## config.mk

```make
export PLATFORM = ihp-sg13g2
export DESIGN_NAME = mul_seq_ctrl_flat
export DESIGN_NICKNAME = d
export VERILOG_FILES = /design/src/rtl/mul_seq_ctrl_pkg.sv /design/src/rtl/mul_seq_ctrl_if.sv /design/src/rtl/full_adder_8bit.sv /design/src/rtl/mul_seq_ctrl.sv /design/src/flat_wrapper.sv
export SDC_FILE = /design/constraint.sdc
export NUM_CORES = 1
export LEC_CHECK = 0
export BUFFER_PORTS_ARGS = -buffer_cell sg13g2_buf_2
export CAP_MARGIN = 20
export CORE_ASPECT_RATIO = 2
export CORE_MARGIN = 25
export CORE_UTILIZATION = 35
export DETAILED_ROUTE_END_ITERATION = 8
export GPL_ROUTABILITY_DRIVEN = 0
export PLACE_DENSITY = 0.65
export SYNTH_ARGS = -nofsm -noshare
export SYNTH_HDL_FRONTEND = slang
export SYNTH_SLANG_ARGS = --single-unit
```

## constraint.sdc

```tcl
create_clock -name clk -period 1.2 [get_ports clk]
set_input_delay 0.24 -clock clk [delete_from_list [all_inputs] [get_ports clk]]
set_output_delay 0.24 -clock clk [all_outputs]
set_load 0.02 [all_outputs]
```

## src/rtl/mul_seq_ctrl_pkg.sv

```systemverilog
// Shared types for the sequential shift-add multiplier: FSM state encoding and default operand width.
package mul_seq_ctrl_pkg;

    localparam int DEF_WIDTH = 8;

    typedef enum logic [1:0] {
        ST_IDLE = 2'd0,
        ST_RUN  = 2'd1,
        ST_DONE = 2'd2
    } state_t;

endpackage

```

## src/rtl/mul_seq_ctrl_if.sv

```systemverilog
// Issue/result handshake bundle between the execute stage, the multiplier and writeback.
interface mul_seq_ctrl_if #(parameter int WIDTH = 8);

    logic                   start_valid;
    logic                   start_ready;
    logic [WIDTH-1:0]       a;
    logic [WIDTH-1:0]       b;
    logic                   busy;
    logic                   result_valid;
    logic                   result_ready;
    logic [2*WIDTH-1:0]     product;

    modport slave (
        input  start_valid, a, b, result_ready,
        output start_ready, busy, result_valid, product
    );

    modport master (
        output start_valid, a, b, result_ready,
        input  start_ready, busy, result_valid, product
    );

endinterface

```

## src/rtl/full_adder_8bit.sv

```systemverilog
// 8-bit ripple-carry adder used as the single step adder of the multiplier.
// Purely combinational; no handshake.
module full_adder_8bit (
    input  logic [7:0] a,
    input  logic [7:0] b,
    input  logic       cin,
    output logic [7:0] sum,
    output logic       cout
);

    logic [8:0] w_c;

    assign w_c[0] = cin;

    for (genvar i = 0; i < 8; i++) begin : g_bit
        assign sum[i]   = a[i] ^ b[i] ^ w_c[i];
        assign w_c[i+1] = (a[i] & b[i]) | (w_c[i] & (a[i] ^ b[i]));
    end

    assign cout = w_c[8];

endmodule

```

## src/rtl/mul_seq_ctrl.sv

```systemverilog
// Shift-add multiplier: one WIDTH-bit add per cycle, result WIDTH clocks after accept.
// One op in flight; result_ready low holds the product in DONE indefinitely.
module mul_seq_ctrl
    import mul_seq_ctrl_pkg::*;
#(
    parameter int WIDTH = DEF_WIDTH
) (
    input  logic            clk,
    input  logic            rst,
    mul_seq_ctrl_if.slave   bus
);

    localparam int CNT_W = $clog2(WIDTH + 1);

    state_t             r_state;
    state_t             w_state_nxt;

    logic [WIDTH-1:0]   r_mcand;
    logic [WIDTH-1:0]   r_mplier;
    logic [WIDTH-1:0]   r_acc_hi;
    logic [WIDTH-1:0]   r_acc_lo;
    logic [CNT_W-1:0]   r_cnt;

    logic [WIDTH-1:0]   w_addend;
    logic [WIDTH-1:0]   w_sum;
    logic               w_cout;
    logic               w_accept;
    logic               w_step;
    logic               w_last;

    assign w_accept = (r_state == ST_IDLE) && bus.start_valid;
    assign w_step   = (r_state == ST_RUN);
    assign w_last   = (r_cnt == CNT_W'(WIDTH - 1));
    assign w_addend = r_mplier[0] ? r_mcand : '0;

    generate
        if (WIDTH == 8) begin : g_fa8
            full_adder_8bit u_add (
                .a    (r_acc_hi),
                .b    (w_addend),
                .cin  (1'b0),
                .sum  (w_sum),
                .cout (w_cout)
            );
        end else begin : g_beh
            assign {w_cout, w_sum} = {1'b0, r_acc_hi} + {1'b0, w_addend};
        end
    endgenerate

    always_ff @(posedge clk or posedge rst) begin
        if (rst) begin
            r_state <= ST_IDLE;
        end else begin
            r_state <= w_state_nxt;
        end
    end

    always_comb begin
        w_state_nxt = r_state;
        case (r_state)
            ST_IDLE: if (bus.start_valid)  w_state_nxt = ST_RUN;
            ST_RUN:  if (w_last)           w_state_nxt = ST_DONE;
            ST_DONE: if (bus.result_ready) w_state_nxt = ST_IDLE;
            default:                       w_state_nxt = ST_IDLE;
        endcase
    end

    // The adder carry becomes the MSB shifted into acc_hi, so nothing is ever lost.
    always_ff @(posedge clk or posedge rst) begin
        if (rst) begin
            r_mcand  <= '0;
            r_mplier <= '0;
            r_acc_hi <= '0;
            r_acc_lo <= '0;
            r_cnt    <= '0;
        end else if (w_accept) begin
            r_mcand  <= bus.a;
            r_mplier <= bus.b;
            r_acc_hi <= '0;
            r_acc_lo <= '0;
            r_cnt    <= '0;
        end else if (w_step) begin
            r_acc_hi <= {w_cout, w_sum[WIDTH-1:1]};
            r_acc_lo <= {w_sum[0], r_acc_lo[WIDTH-1:1]};
            r_mplier <= r_mplier >> 1;
            r_cnt    <= r_cnt + CNT_W'(1);
        end
    end

    assign bus.start_ready  = (r_state == ST_IDLE);
    assign bus.busy         = (r_state == ST_RUN) || (r_state == ST_DONE);
    assign bus.result_valid = (r_state == ST_DONE);
    assign bus.product      = {r_acc_hi, r_acc_lo};

endmodule
```

## src/flat_wrapper.sv

```systemverilog
// flat-port wrapper written by rule: the top's interface ports become plain ports
module mul_seq_ctrl_flat import mul_seq_ctrl_pkg::*;
#(
    parameter int WIDTH = DEF_WIDTH
)
  (clk, rst, bus_start_valid, bus_a, bus_b, bus_result_ready, bus_start_ready, bus_busy, bus_result_valid, bus_product);
  mul_seq_ctrl_if #(.WIDTH(WIDTH)) bus_i ();
  input  logic clk;
  input  logic rst;
  input wire logic [$bits(bus_i.start_valid)-1:0] bus_start_valid;
  input wire logic [$bits(bus_i.a)-1:0] bus_a;
  input wire logic [$bits(bus_i.b)-1:0] bus_b;
  input wire logic [$bits(bus_i.result_ready)-1:0] bus_result_ready;
  output wire logic [$bits(bus_i.start_ready)-1:0] bus_start_ready;
  output wire logic [$bits(bus_i.busy)-1:0] bus_busy;
  output wire logic [$bits(bus_i.result_valid)-1:0] bus_result_valid;
  output wire logic [$bits(bus_i.product)-1:0] bus_product;
  assign bus_i.start_valid = bus_start_valid;
  assign bus_i.a = bus_a;
  assign bus_i.b = bus_b;
  assign bus_i.result_ready = bus_result_ready;
  assign bus_start_ready = bus_i.start_ready;
  assign bus_busy = bus_i.busy;
  assign bus_result_valid = bus_i.result_valid;
  assign bus_product = bus_i.product;
  mul_seq_ctrl #(.WIDTH(WIDTH)) u_core (.clk(clk), .rst(rst), .bus(bus_i));
endmodule
```

==> reports/qor.txt <==
Routed WL per cell = 24.9 µm
sequential fraction of the synthesis area = 0.504
WP data arrival = 1.27 ns
clock latency on the worst-skew pair = 0.17 ns
Critical-path top delay cell = dfrbpq_2
wl on Metal2 = 5110 µm
most frequent cell after synthesis = dfrbpq_1
WP buf/inv = 2
core box area = 0.0103 mm²
largest net degree at the start of global routing = 9
Max IR drop VDD = 0.0193 V
status = finished with violations
Final Critical Period = 1.22 ns
CP top delay family = compound AO/OA/AOI/OAI gates
global-route wire length before repair = 13100 µm
Syn Inst Count = 232
Syn Std Cell Area = 0.00369 mm²
hpwl dp = 6360 µm
number of CTS-inserted buffers = 9
# IOs = 39
clock skew = 0.00368 ns
top cells by area, synth = dfrbpq_1 50%, o21ai_1 7.1%, nand2_1 6.3%
path category of the worst min-delay check = in2reg
Setup crit start kind = register
total grt overflow = 0
xor and xnor fraction of the mapped netlist area = 0.0275
Max Slew Vio Count = 0
Metal4 WL = 296 µm
crit path capture type = register
initial DRC count = 135
Final Power = 6170 µW
Hold WS = 0.208 ns
drt drc = 0
area occupied by multi-input gates = 0.00166 mm²
nets = 344
GRT Overall Usage = 0.0501
Max-slew headroom = 0.899
fraction of layout cells with a size suffix above 1 = 0.204
root buf cell = buf_8
share of the synthesized area in the top cell type = 0.504
Top FF cell, synth = dfrbpq_1
tap cells = 0
Mapped Nets = 252
Cell Chain, Critical Path = a22oi_1, buf_2, nor3_2, buf_1, o21ai_1, a21o_1, a21oi_2, nand3b_1
Final Hold Vio Count = 0
Initial Utilization = 0.357
clock tree buffer depth = 2
leak pwr = 0.375 µW
critical setup path kind = reg2reg
Post-synth top cells = 38 x dfrbpq_1, 32 x nand2_1, 29 x o21ai_1, 23 x nand3_1, 15 x inv_1
antenna violations before repair = 0
die width = 123 µm
synthesis-to-layout area growth = 25.8%
Final Cycle Share = 1.02
clock sink count = 38
Post-CTS Hold Fix Bufs = 0
failing checks = setup timing
Final ANT Viol Nets = 0
number of synthesized register bits = 38
DR vias = 2001
Final WS setup = -0.0195 ns
Filler Cell Count = 670
RSZ-0062 raised after global routing = true
# setup viols final = 4
DR vias/cell = 6.08
maxcap violations = 0
Seq. cell area = 0.00187 mm²
Worst Tran Pin Value = 0.253 ns
synth unique cells = 28
setup tns final = -0.0499 ns
simple logic cell fraction of the synthesized area = 0.236
Critical Path RT = 1.25 ns
Metal3 wire len = 2790 µm
H-Tree Depth = 3
Ys Warns = 1
Max Freq = 0.820 GHz
Compound-Gate Fraction of Synth Area = 0.145
mux cell area share after synthesis = 0.0349
Die ar. = 0.0239 mm²
peak fanout along the critical path = 5
max layer used = Metal4
site row count = 38
largest family of logic cells by synthesized area = simple AND/OR/NAND/NOR gates
PwrDens = 1330 mW/mm²
CTS clk-pin slew, worst paths = 0.03 ns
max-fanout violation count = 0
ANT cells = 0
crit-path max cell delay = 0.19 ns
CTS tree = done
Post-Place Worst Slack = -0.0242 ns
syn avg cell area = 15.9 µm²
drt pass-1 iters = 4
vias in the first global route = 1961
die height = 195 µm
total routed wirelength = 8190 µm
dominant cell type by area after synthesis = dfrbpq_1
Port Buffer Count = 38
-- final cells by class --
class                      count  share of cell area
clock buffer                  14              0.0535
clock inverter                 2             0.00234
inverter                      15              0.0176
multi-input combinational    166               0.357
sequential                    38               0.402
timing repair buffer          94               0.167
-- path summary, 6_finish.rpt --
path,startpoint,endpoint,slack (ns),depth (start not counted)
max,u_core.r_acc_hi[1],u_core.r_acc_hi[3],-0.02,8
min,bus_result_ready,u_core.r_state[1],0.21,2
max reg2reg,u_core.r_acc_hi[1],u_core.r_acc_hi[3],-0.02,8
min reg2reg,u_core.r_mplier[3],u_core.r_mplier[3],0.29,2
max in group asynchronous,rst,u_core.r_mcand[7],0.53,3
min in group asynchronous,rst,u_core.r_acc_hi[1],0.51,3
-- what timing repair did --
action,CTS,global route
setup endpoints to repair,3,7
setup buffers,5,2
resized for setup,5,1
pin swaps,9,11
-- registers in the layout (all words and copies together), names as in the netlist --
name and count:
u_core.r_cnt 4, u_core.r_acc_hi 8, u_core.r_acc_lo 8, u_core.r_mcand 8, u_core.r_state 2, u_core.r_mplier 8
-- routing by layer --
metal,track usage,vias to the layer above
Metal5,0,-
Metal4,0.00209,0
Metal3,0.0585,58
Metal2,0.151,906
Metal1,-,1037
-- metrics by stage --
stage / cell area [µm²] / util / cells
5_1_grt: 4640 / 0.449 / 329
6_report: 4640 / 0.449 / 329
4_1_cts: 4620 / 0.447 / 327
3_5_place_dp: 4290 / 0.415 / 306
2_1_floorplan: 3690 / - / 232
3_3_place_gp: 4290 / 0.415 / 306
-- cells by family (layout without fill, tap and decap cells) --
logic type      Yosys count  count (layout)
xor+xnor                  7               7
simple gates             99              99
compound gates           53              53
mux                       7               7
flops                    38              38
buf+inv                  28             125
-- cell usage in the layout (no fill, tap or decap), types with 2 or more instances in the layout --
| master | n |
|---|---|
| a21o_1 | 5 |
| a21oi_1 | 4 |
| a221oi_1 | 3 |
| a22oi_1 | 11 |
| and2_1 | 3 |
| and3_1 | 2 |
| buf_1 | 50 |
| buf_2 | 48 |
| buf_8 | 9 |
| dfrbpq_1 | 35 |
| dfrbpq_2 | 3 |
| inv_1 | 17 |
| mux2_1 | 6 |
| nand2_1 | 32 |
| nand2b_1 | 4 |
| nand3_1 | 23 |
| nand3b_1 | 4 |
| nand4_1 | 6 |
| nor2_1 | 12 |
| nor2b_1 | 2 |
| nor3_1 | 2 |
| nor4_1 | 2 |
| o21ai_1 | 29 |
| or2_1 | 2 |
| xor2_1 | 6 |
-- power breakdown --
group	internal [µW]	switching (µW)
registers	2530	307
logic	1040	1320
clock network	602	373
(Power assumes the default switching activity.)
